==> config.mk <==
export PLATFORM = ihp-sg13g2
export DESIGN_NAME = vector_pack_seq
export DESIGN_NICKNAME = d
export VERILOG_FILES = /design/src/rtl/vector_pack_seq.sv
export SDC_FILE = /design/constraint.sdc
export NUM_CORES = 1
export LEC_CHECK = 0
export BUFFER_PORTS_ARGS = -buffer_cell sg13g2_buf_4
export CAP_MARGIN = 40
export CORE_MARGIN = 22
export CORE_UTILIZATION = 35
export CTS_BUF_LIST = sg13g2_buf_4
export DETAILED_ROUTE_END_ITERATION = 12
export GPL_TIMING_DRIVEN = 0
export SYNTH_ARGS = -nofsm -noshare
export SYNTH_HDL_FRONTEND = slang
export SYNTH_SLANG_ARGS = --single-unit
==> constraint.sdc <==
create_clock -name clk -period 1 [get_ports clk]
set_input_delay 0.2 -clock clk [delete_from_list [all_inputs] [get_ports clk]]
set_output_delay 0.2 -clock clk [all_outputs]
set_load 0.005 [all_outputs]
==> src/rtl/vector_pack_seq.sv <==
// vector_pack_seq
//   Collects six 5-bit fields (a..f) from a serial producer, packs them into
//   the 32-bit word {a, b, c, d, e, f, PAD} and streams that word to a
//   byte-wide consumer MSB byte first (w, x, y, z).
//
// Ports
//   clk, rst_n     clock / asynchronous active-low reset
//   flush          synchronous abort of the frame in progress
//   in_valid       producer offers in_data
//   in_data[4:0]   field value, order a..f
//   in_ready       registered; high while collecting fields
//   out_valid      registered; out_data holds a byte of the packed word
//   out_data[7:0]  current byte (w = word[31:24] ... z = word[7:0])
//   out_last       high together with byte z
//   out_ready      consumer accepts the byte this cycle
//   frame_count    completed frames, wraps modulo 256
module vector_pack_seq #(
    parameter logic [1:0] PAD = 2'b11
) (
    input  logic       clk,
    input  logic       rst_n,
    input  logic       flush,
    input  logic       in_valid,
    input  logic [4:0] in_data,
    output logic       in_ready,
    output logic       out_valid,
    output logic [7:0] out_data,
    output logic       out_last,
    input  logic       out_ready,
    output logic [7:0] frame_count
);

    typedef enum logic {COLLECT, EMIT} state_t;

    localparam int NUM_FIELDS = 6;
    localparam int FIELD_W    = 5;

    state_t                                 state;
    logic [2:0]                             fcnt;
    logic [1:0]                             bcnt;
    // fields[0] = a ... fields[5] = f
    logic [NUM_FIELDS-1:0][FIELD_W-1:0]     fields;

    logic        in_hs;
    logic        out_hs;
    logic [31:0] word_cur;   // word built from the stored fields
    logic [31:0] word_fill;  // word as it will be once the arriving field lands in slot f

    // Byte idx of a word, MSB byte first.
    function automatic logic [7:0] pick(input logic [31:0] w, input logic [1:0] idx);
        logic [7:0] b;
        case (idx)
            2'd0:    b = w[31:24];
            2'd1:    b = w[23:16];
            2'd2:    b = w[15:8];
            default: b = w[7:0];
        endcase
        return b;
    endfunction

    // in_ready/out_valid are themselves state-qualified registers, so the
    // handshakes need no extra decode.
    assign in_hs  = in_valid & in_ready;
    assign out_hs = out_valid & out_ready;

    assign word_cur  = {fields[0], fields[1], fields[2], fields[3], fields[4], fields[5], PAD};
    assign word_fill = {fields[0], fields[1], fields[2], fields[3], fields[4], in_data,   PAD};

    always_ff @(posedge clk or negedge rst_n) begin
        if (!rst_n) begin
            state       <= COLLECT;
            fcnt        <= '0;
            bcnt        <= '0;
            fields      <= '0;
            in_ready    <= 1'b0;
            out_valid   <= 1'b0;
            out_data    <= '0;
            out_last    <= 1'b0;
            frame_count <= '0;
        end else if (flush) begin
            // Abort wins over any handshake in the same cycle.
            state     <= COLLECT;
            fcnt      <= '0;
            bcnt      <= '0;
            fields    <= '0;
            in_ready  <= 1'b1;
            out_valid <= 1'b0;
            out_data  <= '0;
            out_last  <= 1'b0;
        end else begin
            case (state)
                COLLECT: begin
                    // Also raises in_ready on the first edge after reset.
                    in_ready <= 1'b1;
                    if (in_hs) begin
                        fields[fcnt] <= in_data;
                        if (fcnt == 3'(NUM_FIELDS - 1)) begin
                            // Last field: present byte w on the very next cycle,
                            // built from the incoming field directly.
                            fcnt      <= '0;
                            state     <= EMIT;
                            in_ready  <= 1'b0;
                            out_valid <= 1'b1;
                            out_data  <= pick(word_fill, 2'd0);
                            out_last  <= 1'b0;
                        end else begin
                            fcnt <= fcnt + 3'd1;
                        end
                    end
                end
                EMIT: begin
                    if (out_hs) begin
                        if (bcnt == 2'd3) begin
                            bcnt        <= '0;
                            state       <= COLLECT;
                            frame_count <= frame_count + 8'd1;
                            in_ready    <= 1'b1;
                            out_valid   <= 1'b0;
                            out_data    <= '0;
                            out_last    <= 1'b0;
                        end else begin
                            bcnt     <= bcnt + 2'd1;
                            out_data <= pick(word_cur, bcnt + 2'd1);
                            out_last <= (bcnt == 2'd2);
                        end
                    end
                    // Without a handshake out_data/out_last hold.
                end
                default: state <= COLLECT;
            endcase
        end
    end

endmodule

# [Word level (Yosys, flattened, before mapping)]
# Index checks and enable logic that the tools add are counted.
[word_totals] elab_cells=89 input_bits=10 output_inout_bits=19 register_bits=55
[op_classes] n_reduce_logical=11 n_lt_le_gt_ge=2 n_eq_ne=10 n_bitwise=4 addsub=3 n_mux=45
[ops] operator="$mux W30" count=3
[ops] operator="$mux W8" count=5
[ops] operator="$bwmux W30" count=1
[ops] operator="$pmux W8 S3" count=1
[ops] operator="$mux W1" count=20
[ops] operator="$pmux W8 S2" count=1
[ops] operator="$demux W5 S3" count=1
[ops] operator="$mux W3" count=4
[ops] operator="$add A8 B1 Y8 const B" count=1
[ops] operator="$mux W2" count=4
[ops] operator="$pmux W1 S2" count=4
[ops] operator="$reduce_and A4 Y1" count=2
[ops] operator="$eq A2 B2 Y1 const B" count=3
[ops] operator="$ne A3 B2 Y1 const B" count=2
[ops] operator="$ne A3 B3 Y1 const B" count=2
[ops] operator="$reduce_and A2 Y1" count=3
[ops] operator="$reduce_bool A2 Y1" count=3
[ops] operator="$mux W5" count=1
[ops] operator="$lt A3 B4 Y1 const B" count=1
[ops] operator="$add A3 B1 Y3 const B" count=1
[ops] operator="$eq A3 B3 Y1 const B" count=1
[ops] operator="$ge A3 B1 Y1 const B" count=1
[ops] operator="$reduce_and A3 Y1" count=1
[ops] operator="$add A2 B1 Y2 const B" count=1
[ops] operator="6 further kinds" count=8

# [Logic depth before layout (Yosys ltp)]
# Gate-level depths: netlist of run 1.
[depth] word_depth=8 mapped_depth=6 depth_no_buf=4

# [Worst setup path before layout of run 1]
# No wires, ideal clock.
[synth_path] kind="input to register" startpoint="in flush" endpoint="reg frame_count[6]" setup_time_ps=123 required_ps=877 path_buffers=1 slack_ps=-48 stages=5 arrival_ps=925 path_cell_list="buf_8 nand3b_1 nor4_2 nand4_1 xnor2_1"
[synth_between] elab_chain_len=2
[synth_lines] element="start, declared" line="22" rtl="input logic flush,"
[synth_lines] element="$not A1 Y1 (no source line)"
[synth_lines] element="$reduce_and A4 Y1 (no source line)"
[synth_lines] element="end signal, assigned" line="116" rtl="frame_count <= frame_count + 8'd1;"
[synth_lines] element="end, declared" line="30" rtl="output logic [7:0] frame_count"
# No other way between the ends.
# A chain may end at the register's enable or synchronous reset.

# [Final worst setup path of run 1]
[layout_path] startpoint="reg state" endpoint="reg fields[25] (netlist bit)"
[layout_between] elab_chain_len=2
[layout_lines] element="start, declared" line="38" rtl="state_t state;"
[layout_lines] element="start signal, assigned" line="71" rtl="state <= COLLECT;"
[layout_lines] element="start signal, assigned" line="82" rtl="state <= COLLECT;"
[layout_lines] element="start signal, assigned" line="101" rtl="state <= EMIT;"
[layout_lines] element="$ne A2 B2 Y1 (no source line)"
[layout_lines] element="$reduce_and A2 Y1 (no source line)"
[layout_lines] element="end signal, assigned by index" line="96" rtl="fields[fcnt] <= in_data;"
[layout_lines] element="end, declared" line="42" rtl="logic [NUM_FIELDS-1:0][FIELD_W-1:0] fields;"
# No other way between the ends.

==> results of run 1 <==
[cell families (layout without fill, tap and decap cells)]
family / Yosys count / count (layout)
AND/OR/NAND/NOR: 120 / 120
AO/OA/AOI/OAI: 57 / 57
flip-flops: 55 / 55
buffers and inverters: 33 / 132
XOR/XNOR: 11 / 11
multiplexers: 9 / 9
[sequential cells by signal, summed over array words and instances, names as in the netlist]
register     count
bcnt             2
fcnt             3
fields          30
frame_count      8
in_ready         1
out_data         8
out_last         1
out_valid        1
state            1
[synthesized netlist by cell type, drive strengths merged, types with 4 or more instances]
cell type | count | area share [%]
a21oi | 37 | 6.8
nand2b | 30 | 5.6
nor3 | 4 | 1.2
xnor2 | 8 | 2.4
o21ai | 8 | 1.5
dfrbpq | 55 | 55
buf | 15 | 3.4
nor4 | 7 | 2.0
nand3 | 11 | 2.0
a22oi | 12 | 2.7
nand2 | 39 | 5.8
inv | 18 | 2.0
nor2 | 10 | 1.5
mux2 | 9 | 3.3
or2 | 8 | 1.5
[worst max path at each step]
stage | startpoint | endpoint | slack, ns | cells past startpoint
2_1_floorplan | flush | frame_count[6] | -0.04 | 5
3_3_place_gp | out_ready | out_data[0] | -0.20 | 6
5_1_grt | state | fields[3] | -0.26 | 8
6_report | state | fields[25] | -0.17 | 9
4_1_cts | state | out_data[4] | -0.15 | 8
3_5_place_dp | in_valid | fields[5] | -0.47 | 9
[worst reg2reg max path, delay by kind of cell, from the launching register on]
family | cells | stage delay, ns
simple gates | 3 | 0.34
compound gates | 1 | 0.05
flops | 1 | 0.21
buf+inv | 5 | 0.46
[power by group through the flow]
stage	sequential (mW)	clock, mW	combinational (mW)
after CTS	3.06	0.877	0.379
after floorplan	3.10	0	0.156
after global routing	3.06	0.951	0.449
after detailed placement	3.10	0	0.310
after global placement	3.10	0	0.282
final	3.06	0.851	0.414
[per-stage QoR]
step | hold WS (ns) | setup TNS, ns
after CTS | 0.1516 | -4.161
final | 0.1501 | -5.148
after global placement | 0.2734 | -6.205
after detailed placement | 0.2755 | -18.67
after global routing | 0.1355 | -8.528
after floorplan | 0.2681 | -0.1281
[metal layers]
layer,up-vias,routed length [um],track usage (%)
Metal5,-,0,0
Metal4,0,407,0
Metal3,59,4775,8.861
Metal2,1134,5145,13.30
Metal1,1195,-,-
[final cells by class]
| class | count | area (um2) |
|---|---|---|
| inverter | 18 | 97.98 |
| buffer | 13 | 179.6 |
| multi-input combinational | 197 | 2157 |
| sequential | 55 | 2700 |
| timing repair buffer | 85 | 1052 |
| fill | 812 | 7481 |
| clock buffer | 9 | 130.6 |
| clock inverter | 7 | 38.10 |
[timing repair]
action / 4_1_cts / 5_1_grt
gates resized for setup: 51 / 45
pin swaps: 27 / 32
setup buffers: 22 / 13
endpoints found under the setup margin: 59 / 52
==> impl_summary.md, run 1 <==
Outcome
The flow ran to the end, but the final reports show violations. The checks that failed: negative setup slack.

Routing
The routed design has 10.33 mm of wire. The number of detailed-routing iterations run before antenna repair is 4. After the first detailed-routing iteration, the DRC count stood at 145. The detail route stage leaves a number of antenna-violating nets equal to 0.

The average wire per cell in the routed design is 26.90 um. The via density per instance is 6.219. The number of vias in the routed layout is 2388. After detailed routing, the number of remaining DRC violations is 0.

STA
The worst setup skew after layout is 0.003077 ns. For this run, the top clock speed supported by timing is 855.4 MHz. Setup repair after global routing could not meet its margin everywhere.

The number of max-fanout violations in the final report was 0. Dividing the final minimum period by the clock period gives 116.9%. The final count of hold timing violations is 0. The final critical delay including setup and external delays is 1.169 ns.

Setup slack on the critical path of the routed design comes to -0.1690 ns. The final setup violation count is 48. The relative slew slack is 89.36%. The final-report max-slew violation count came to 0. For the pin with the worst max-slew slack, the measured transition is 0.2668 ns.

Critical path
The critical path is of the reg2reg type. In this run the critical register-to-register path is captured at fields[25]. The count of cells along the worst register-to-register path is 9. The endpoint kind of the worst setup timing path is a flop.

Grouping stages by cell kind, the critical path spends the most delay in buffers and inverters. For the worst setup path, the data required time is 1.12 ns. The launch point of the worst reg-to-reg path is state. On the worst path, the slowest cell contributes a delay of 0.21 ns. The slowest cell on the critical path is dfrbpq_2. The worst path buffer plus inverter count is 5. The arrival time at the worst endpoint is 1.29 ns. The worst register-to-register path has a setup slack of -0.17 ns. Of all nets on the critical path, the largest fanout is 8. Counting stages on the worst path, the most repeated cell is buf_8. The critical path goes through nand3b_1 > buf_4 > buf_8 > or3_1 > buf_2 > buf_8 > buf_1 > nand2_2 > a21oi_2. STA classifies the critical path startpoint as a flop.

Placement
Once placement finished, the instance area stood at 5512 um2. Timing analysis after detailed placement gives a worst setup slack of -0.4666 ns. The routability congestion estimate is 0.4807. The half-perimeter wire length of the detailed placement result is 7.375 mm. The placed cell count is 339.

The count of buffers from port buffering is 27.

Synthesis
The number of nets handed over by synthesis was 295. The combined area of all synthesized cells is 4901 um2. The register bit total from synthesis is 55. The average cell area after synthesis is 17.20 um2. By area, the combinational part of the netlist is dominated by simple AND/OR/NAND/NOR gates. The portion of netlist area occupied by mux cells is 3.332%.

The most used flip-flop cell after synthesis is dfrbpq_1. The synthesized netlist devotes 3.258% of its cell area to XOR and XNOR gates. The synthesized netlist devotes 10.99% of its cell area to compound gates. The part of the Yosys area used for sequential elements is 54.98%. The distinct cell type count of the synthesized netlist is 27. The cell count after synthesis is 285.

The synthesized netlist devotes 21.99% of its cell area to simple gates. For this run, the number of Yosys warnings is 1.

Power and ir drop
Dividing total power by cell area gives a power density of 680.3 nW/um2. Combinational logic is responsible for 9.6% of the overall power. The internal power is 3.594 mW. The switching share of power is 16.87%. Per report_power, the clock group accounts for 19.7% of the total. The design draws 4.324 mW.

The maximum resistive drop on vdd is 5566 uV. The leakage dissipation is 507.3 nW. Sequential cells account for 70.8% of the total power. Summed over all nets, the switching power comes to 729.3 uW.

Global route
The via count of the first global-routing pass is 2449. The number of antenna violations at the first check in global routing is 0. The pin count of the biggest net entering global routing is 9. The sum of overflow across all layers after global routing is 0. For this run, the total global-route usage over all layers was measured as 5.410%. The first global-routing pass estimated 16.05 mm of wire.

Clock network
The CTS tree is built. The later pin in the worst-skew pair is clocked with a latency of 0.24 ns. The tree is rooted in a buf_4.

After clock tree synthesis, the flow added hold-fix buffers numbering 0. The number of buffers created by CTS is 9. After clock tree synthesis, the clock-pin slew on the worst setup and hold paths is 0.05 ns. The H-tree depth reported by CTS is 3. No sink is reached through more buffers than the 2 on the longest clock path. The clock drives 55 sinks.

Finish
The utilization of the core after routing is 45.93%. Cells with a size suffix above 1 make up 33.33% of the layout. The area growth from synthesis to final layout is 29.69%. For this run, the number of standard cells in the final layout without fillers is 384. The net count of the finished layout is 389. The most frequent standard cell in the layout excluding fill and tap cells is dfrbpq_1. After routing the design area is 6356 um2. 0 antenna diodes ended up in the layout.

In the layout the commonest cells are dfrbpq_1, buf_4, buf_1, nand2b_1, inv_1.

Floorplanning
The full die area is 26350 um2. The die is 162.3 um tall. Pin placement for this block handled 29 I/O pins. In this run the horizontal extent of the chip is 162.3 um. The core region area is 13840 um2. The number of standard-cell rows in the floorplan is 31. During tapcell insertion the tool placed 0 well taps. For this configuration, the core starts out at a cell density of 35.42%.

Hold path
The worst hold path begins at in_data[0]. Counting instances, the worst hold path has a depth of 3. The worst hold endpoint is fields[15].

The path category of the worst min-delay check is in2reg.

Run
Across the run, the number of max-cap violations was 0.
No activity file was read; power rests on OpenSTA's default activity.
==> inputs of run 2 (changes only) <==
--- a/config.mk
+++ b/config.mk
@@ -5,8 +5,9 @@
 export SDC_FILE = /design/constraint.sdc
 export NUM_CORES = 1
 export LEC_CHECK = 0
+export ABC_AREA = 1
 export BUFFER_PORTS_ARGS = -buffer_cell sg13g2_buf_4
-export CAP_MARGIN = 40
+export CORE_ASPECT_RATIO = 1.1
 export CORE_MARGIN = 22
 export CORE_UTILIZATION = 35
 export CTS_BUF_LIST = sg13g2_buf_4
==> impl_summary.md, run 2 <==
Clock network
The H-tree depth reported by CTS is 3. At the later pin of the worst-skew pair, clock insertion delay measures 0.23 ns. The clock transition at the register clock pins on the worst setup and hold paths after CTS is 0.05 ns. The number of buffers created by CTS is 9.

The maximum count of clock buffers along a single path is 2. The clock sink total is 55. In this run the clock root is driven by a buf_4.

The CTS tree is built. The count of hold buffers inserted by post-cts repair is 0.

Finish
In the layout the commonest cells are nand2_1, dfrbpq_1, buf_4, o21ai_1, nor2_2. The count of inserted antenna diode cells is 0. The most frequent standard cell in the layout excluding fill and tap cells is nand2_1. The register with the most flip-flops in the layout has 30 of them. The layout cell share with drive strength beyond 1 is 27.62%. The net count of the finished layout is 355. Cells fill 43.12% of the core in the end. The largest registers in the layout are fields x30, frame_count x8, out_data x8. The area growth from synthesis to final layout is 19.02%. The multi-input combinational cell area is 1820 um2. Ranked by flip-flop count, first place goes to fields. The number of fill cells is 786. The area used by sequential logic in the layout is 2698 um2.

Global route
The number of antenna violations at the first check in global routing is 0. The first global-routing pass estimated 12.97 mm of wire. The pin count of the biggest net entering global routing is 9. The sum of overflow across all layers after global routing is 0.

In the global route stage, overall resource usage came out at 4.613%. The via count of the first global-routing pass came to 2053.

STA
The transition time at the pin with the least slew margin is 0.2615 ns. Setup violations remaining at the end of the flow were counted as 0. The final worst-path cycle share is 93.81%. The number of max-fanout violations in the final report is 0. Across the routed clock network, the largest skew measured is 0.003788 ns. The upper clock frequency limit is 1066 MHz. The final-report max-slew violation count was 0. Setup repair after global routing could not meet its margin everywhere. The final critical delay including setup and external delays is 0.9381 ns.

The relative slew slack is 89.57%. The final count of hold timing violations is 0.

Synthesis
The count of yosys warnings during synthesis is 1. After synthesis, the largest area contributor takes up 57.99% of total cell area. The average cell area after synthesis is 16.30 um2. By area the synthesized netlist is led by dfrbpq_1, nand2_1, o21ai_1. Sequential elements use 57.99% of the synthesized area.

The cell count after synthesis is 285. Summed over all instances, the cell type with the most area after synthesis is dfrbpq_1. In the post-synthesis netlist, the cell with the most instances is nand2_1.

When the netlist entered floorplanning its net count stood at 295. The synthesized netlist contains 23 unique library cells. For this run, the leading register cell type out of synthesis is dfrbpq_1. The register bit total from synthesis is 55. The commonest cells after synthesis are nand2_1, dfrbpq_1, o21ai_1.

The synthesized netlist occupies a cell area of 4647 um2.

Floorplanning
Once the floorplan was initialized, standard cells occupied 36.23% of the core. The die is 164.8 um tall. From left edge to right edge, the die measures 153.9 um. The full die area is 25360 um2.

The number of standard-cell rows in the floorplan is 31. Pin placement for this block handled 29 I/O pins. The flow inserted 0 tap cells.

The total area inside the core boundary comes to 12820 um2.

Routing
The number of vias in the routed layout is 2029. The final routed wirelength across all metal layers is 8.487 mm. The iteration-0 DRC count of the detailed router is 86. In the routed design, unresolved DRC markers number 0. The via density per instance is 5.898. The pre-antenna-repair detailed-routing pass consisted of 4 iterations. The detail route stage leaves a number of antenna-violating nets equal to 0. Dividing the detail-routed wire length by the instance count gives 24.67 um.

Critical path
Walking the worst path, the cells encountered are buf_16 > buf_4 > inv_8 > buf_2 > nand2_2 > nor3_2 > buf_2 > inv_2 > nor3_2 > xnor2_1. The worst setup path is launched from an input port. The endpoint kind of the worst setup timing path is a flop. In this run the worst path has a maximum fanout of 8. Among all stages on the critical path, the largest delay is contributed by buf_2. The largest stage delay on the critical path is 0.12 ns.

The class of the most critical setup path is in2reg. The arrival time at the worst endpoint is 1.04 ns. For the worst setup path, the data required time is 1.11 ns.

Power and ir drop
For this design the ratio of total power to cell area is 741.5 nW/um2. The leakage dissipation is 483.7 nW. IR analysis of the VDD net gives a maximum drop of 25720 uV.

Summing internal, switching and leakage power gives 4.101 mW.

Hold path
The path class of the tightest hold or removal check is in2reg.

Run
The number of max-capacitance violations reported is 0.

Placement
The wire-length estimate of the detail-placed layout is 6.300 mm. Input and output buffers added on the ports amount to 27. The congestion estimate from routability-driven global placement came to 0.4921.

Outcome
The run finished with clean final reports.
run 2: layout make-up:
class / count / share of cell area, %
Buffer: 4 / 1.837
Clock inverter: 1 / 0.09843
Sequential cell: 55 / 48.79
Inverter: 22 / 2.789
Clock buffer: 9 / 2.362
Timing Repair Buffer: 49 / 11.22
Multi-Input combinational cell: 204 / 32.91
run 2: where the power goes:
group | internal (mW) | total (mW) | switching (mW)
combinational | 0.122 | 0.267 | 0.146
sequential | 3.02 | 3.05 | 0.0247
clock | 0.335 | 0.786 | 0.450
total | 3.48 | 4.10 | 0.620
run 2: logic make-up (layout without fill, tap and decap cells):
kind of cell              after synthesis  count (layout)  share of synthesized area, %
and+or+nand+nor                       149             149                         25.42
AOI/OAI and AO/OA                      48              48                         9.488
buffers and inverters                  26              85                         4.920
DFF                                    55              55                         57.99
xor gates and xnor gates                7               7                         2.187
run 2: per-stage QoR:
step | hold WS (ns) | worst slack (ns) | TNS [ns] | instances | cell area (um2)
after floorplan | 0.2657 | 0.1034 | 0 | 285 | 4647
after global routing | 0.1602 | -0.02812 | -0.1401 | 344 | 5530
after global placement | 0.2733 | -0.09958 | -0.5639 | 312 | 5039
after CTS | 0.2025 | 0.007032 | 0 | 342 | 5356
final | 0.1767 | 0.06191 | 0 | 344 | 5530
after detailed placement | 0.2756 | -0.4889 | -16.75 | 325 | 5133
run 2: what timing repair did:
item	CTS	global route
endpoints found under the setup margin	36	50
setup buffers	7	2
pin swaps	3	3
gates resized for setup	11	36
gates cloned	0	0
run 2: final timing paths:
kind | start | end | slack [ns] | depth (start not counted)
setup / recovery | flush | frame_count[4] | 0.06 | 10
hold / removal | flush | fields[2] | 0.18 | 4
setup reg to reg | state | out_data[4] | 0.06 | 8
hold reg to reg | frame_count[7] | frame_count[7] | 0.29 | 1
max in group asynchronous | rst_n | fields[28] | 0.14 | 4
min in group asynchronous | rst_n | fields[5] | 0.30 | 2
run 2: critical path, delay by kind of cell:
family | cells | cell delay, ns
xor+xnor | 1 | 0.10
buf+inv | 6 | 0.47
simple gates | 3 | 0.26
run 2: metal layers:
layer	wire length, um	GRT usage (%)	vias up
Metal3	3868	7.292	27
Metal2	4437	11.75	924
Metal5	0	0	-
Metal4	181	0	0
Metal1	-	-	1078
==> inputs of run 3 (changes only) <==
--- a/config.mk
+++ b/config.mk
@@ -5,7 +5,6 @@
 export SDC_FILE = /design/constraint.sdc
 export NUM_CORES = 1
 export LEC_CHECK = 0
-export ABC_AREA = 1
 export BUFFER_PORTS_ARGS = -buffer_cell sg13g2_buf_4
 export CORE_ASPECT_RATIO = 1.1
 export CORE_MARGIN = 22
==> impl_summary.md, run 3 (synthesis results as in run 1) <==
Placement
At the placement stage, the worst setup path has a slack of -0.4744 ns. In this run the cell area measured after placement is 5512 um2. The routability congestion estimate is 0.4792. The half-perimeter wire length of the detailed placement result is 7.478 mm. The number of placed instances, taps included, is 339. The count of buffers from port buffering is 27.

Routing
Dividing the detail-routed via count by the number of cells gives 6.229. The first detailed-routing pass ran for 4 iterations. Dividing the detail-routed wire length by the instance count gives 27.50 um. The final routed wirelength across all metal layers is 10.67 mm. The final route contains 2417 vias. The detailed router finished its first iteration with 84 violations. In this run the remaining antenna-violating nets after routing total 0. In the routed design, unresolved DRC markers number 0.

Clock network
No sink is reached through more buffers than the 2 on the longest clock path. The tree is rooted in a buf_4. The clock sink total is 55. The number of buffers created by CTS is 9. The H-tree depth reported by CTS is 3. Clock-pin slew was measured on the worst setup and hold paths at 0.05 ns. The insertion delay to the later sink of the worst-skew pair is 0.24 ns.

The CTS tree is built.

Global route
The sum of overflow across all layers after global routing is 0. Entering global routing, the biggest net connects 9 pins. The number of antenna violations at the first check in global routing is 0. The global router's overall resource usage is 5.489%.

The first global-routing pass estimated 16.06 mm of wire. The via count of the first global-routing pass is 2427.

Floorplanning
The number of tap cells inserted is 0. Pin placement for this block handled 29 I/O pins. The initial core utilization is 36.07%.

After floorplanning, the core was sized to cover 13590 um2. The number of standard-cell rows in the floorplan is 32. The die covers 26360 um2. The die is 168.1 um tall. The floorplan step set the die width to 156.8 um.

STA
The final-report max-slew violation count is 0. At the pin with the least slew margin, the transition time is 0.2633 ns. The worst-case hold slack is 0.1556 ns. The worst setup skew after layout is 0.01079 ns. Derived from the worst setup path, the maximum achievable clock frequency is 850.2 MHz. The number of max-fanout violations in the final report is 0. Setup violations remaining at the end of the flow were counted as 51.

The final count of hold timing violations was 0. Setup repair after global routing could not meet its margin everywhere. The slack of the critical path is -0.1762 ns. Subtracting the final worst setup slack from the clock period gives 1.176 ns. In the finished design, the share of the clock period the worst path needs comes to 117.6%. For the final routed database, the setup TNS stands at -4.983 ns.

The relative slew slack is 89.50%.

Outcome
The run finished, with violations left. The final reports fail on negative setup slack.

Power and ir drop
In this run the static leakage power is 486.5 nW. The ratio of total power to cell area is 662.2 nW/um2. The maximum resistive drop on vdd is 6995 uV.

Critical path
The arrival time at the worst endpoint is 1.28 ns. The endpoint kind of the worst setup timing path is a flop. The class of the most critical setup path is reg2reg.

The worst setup path is launched from a flop. The required time at the worst-slack endpoint is 1.11 ns. The top fanout value on the critical path is 8.

Finish
In the final layout, the registers with the most flip-flops are fields x30, frame_count x8, out_data x8. The number of fill cells is 784. The library cells used most frequently in the layout, excluding fill and tap cells, are dfrbpq_1, buf_4, buf_1, nand2b_1, nand2_2. The library cell used most frequently in the layout, excluding fill and tap cells, is dfrbpq_1. The post-route standard cell area excluding fillers is 6508 um2. The final layout contains 393 nets. Ranked by flip-flop count, first place goes to fields. The register with the most flip-flops in the layout has 30 of them.

The number of antenna diodes in the final layout is 0. Compared with the post-synthesis result, the final layout area differs by 32.80%. Excluding fillers, the count of instances in the completed layout stands at 388. In the final layout, the share of cells above drive strength 1 is 35.05%.

Hold path
The path class of the tightest hold or removal check is in2reg.

Run
Max-cap violations in this run came to 0.
-- run 3: path summary, 6_finish.rpt --
kind	startpoint	endpoint	slack, ns	cells after the start
worst max-delay path	state	fields[23]	-0.18	9
worst min-delay path	in_data[0]	fields[5]	0.16	3
worst max register to register	state	fields[23]	-0.18	9
worst min register to register	frame_count[7]	frame_count[7]	0.29	1
max in group asynchronous	rst_n	fields[5]	0.14	4
min in group asynchronous	rst_n	fields[9]	0.30	2
-- run 3: cell type report --
type | instances | area, um2 | share of cell area, %
buffer | 13 | 179.6 | 2.760
timing repair buffer | 89 | 1172 | 18.01
sequential | 55 | 2700 | 41.48
multi-input combinational | 197 | 2190 | 33.65
clock buffer | 9 | 130.6 | 2.007
inverter | 18 | 97.98 | 1.505
clock inverter | 7 | 38.10 | 0.5854
-- run 3: per-stage QoR --
step | total power [mW] | util, %
global placement | 3.380 | 39.13
finish | 4.310 | 47.90
global route | 4.435 | 47.90
detailed placement | 3.408 | 40.57
floorplan | 3.253 | -
CTS | 4.306 | 46.47
-- run 3: repair_timing --
action	CTS	global route
pin swaps	34	28
resized for setup	78	42
hold buffers	0	0
setup endpoints to repair	52	55
setup buffers	34	7
-- run 3: power by group --
| group | internal, mW | switching (mW) |
|---|---|---|
| logic | 0.205 | 0.199 |
| clock network | 0.354 | 0.492 |
| registers | 3.03 | 0.0299 |
-- run 3: layer usage --
layer / routed length (um) / track usage [%]
Metal2: 5806 / 13.93
Metal3: 4535 / 8.491
Metal4: 326 / 0.1381
Metal5: 0 / 0
-- run 3: worst max-delay path, stage by stage (launching register included) --
cell and delay (ns):
dfrbpq_2 0.20, nand3b_1 0.11, buf_4 0.10, buf_8 0.08
buf_8 0.07, buf_8 0.07, nor3_2 0.14, buf_8 0.13
nand2_2 0.06, a21oi_1 0.09
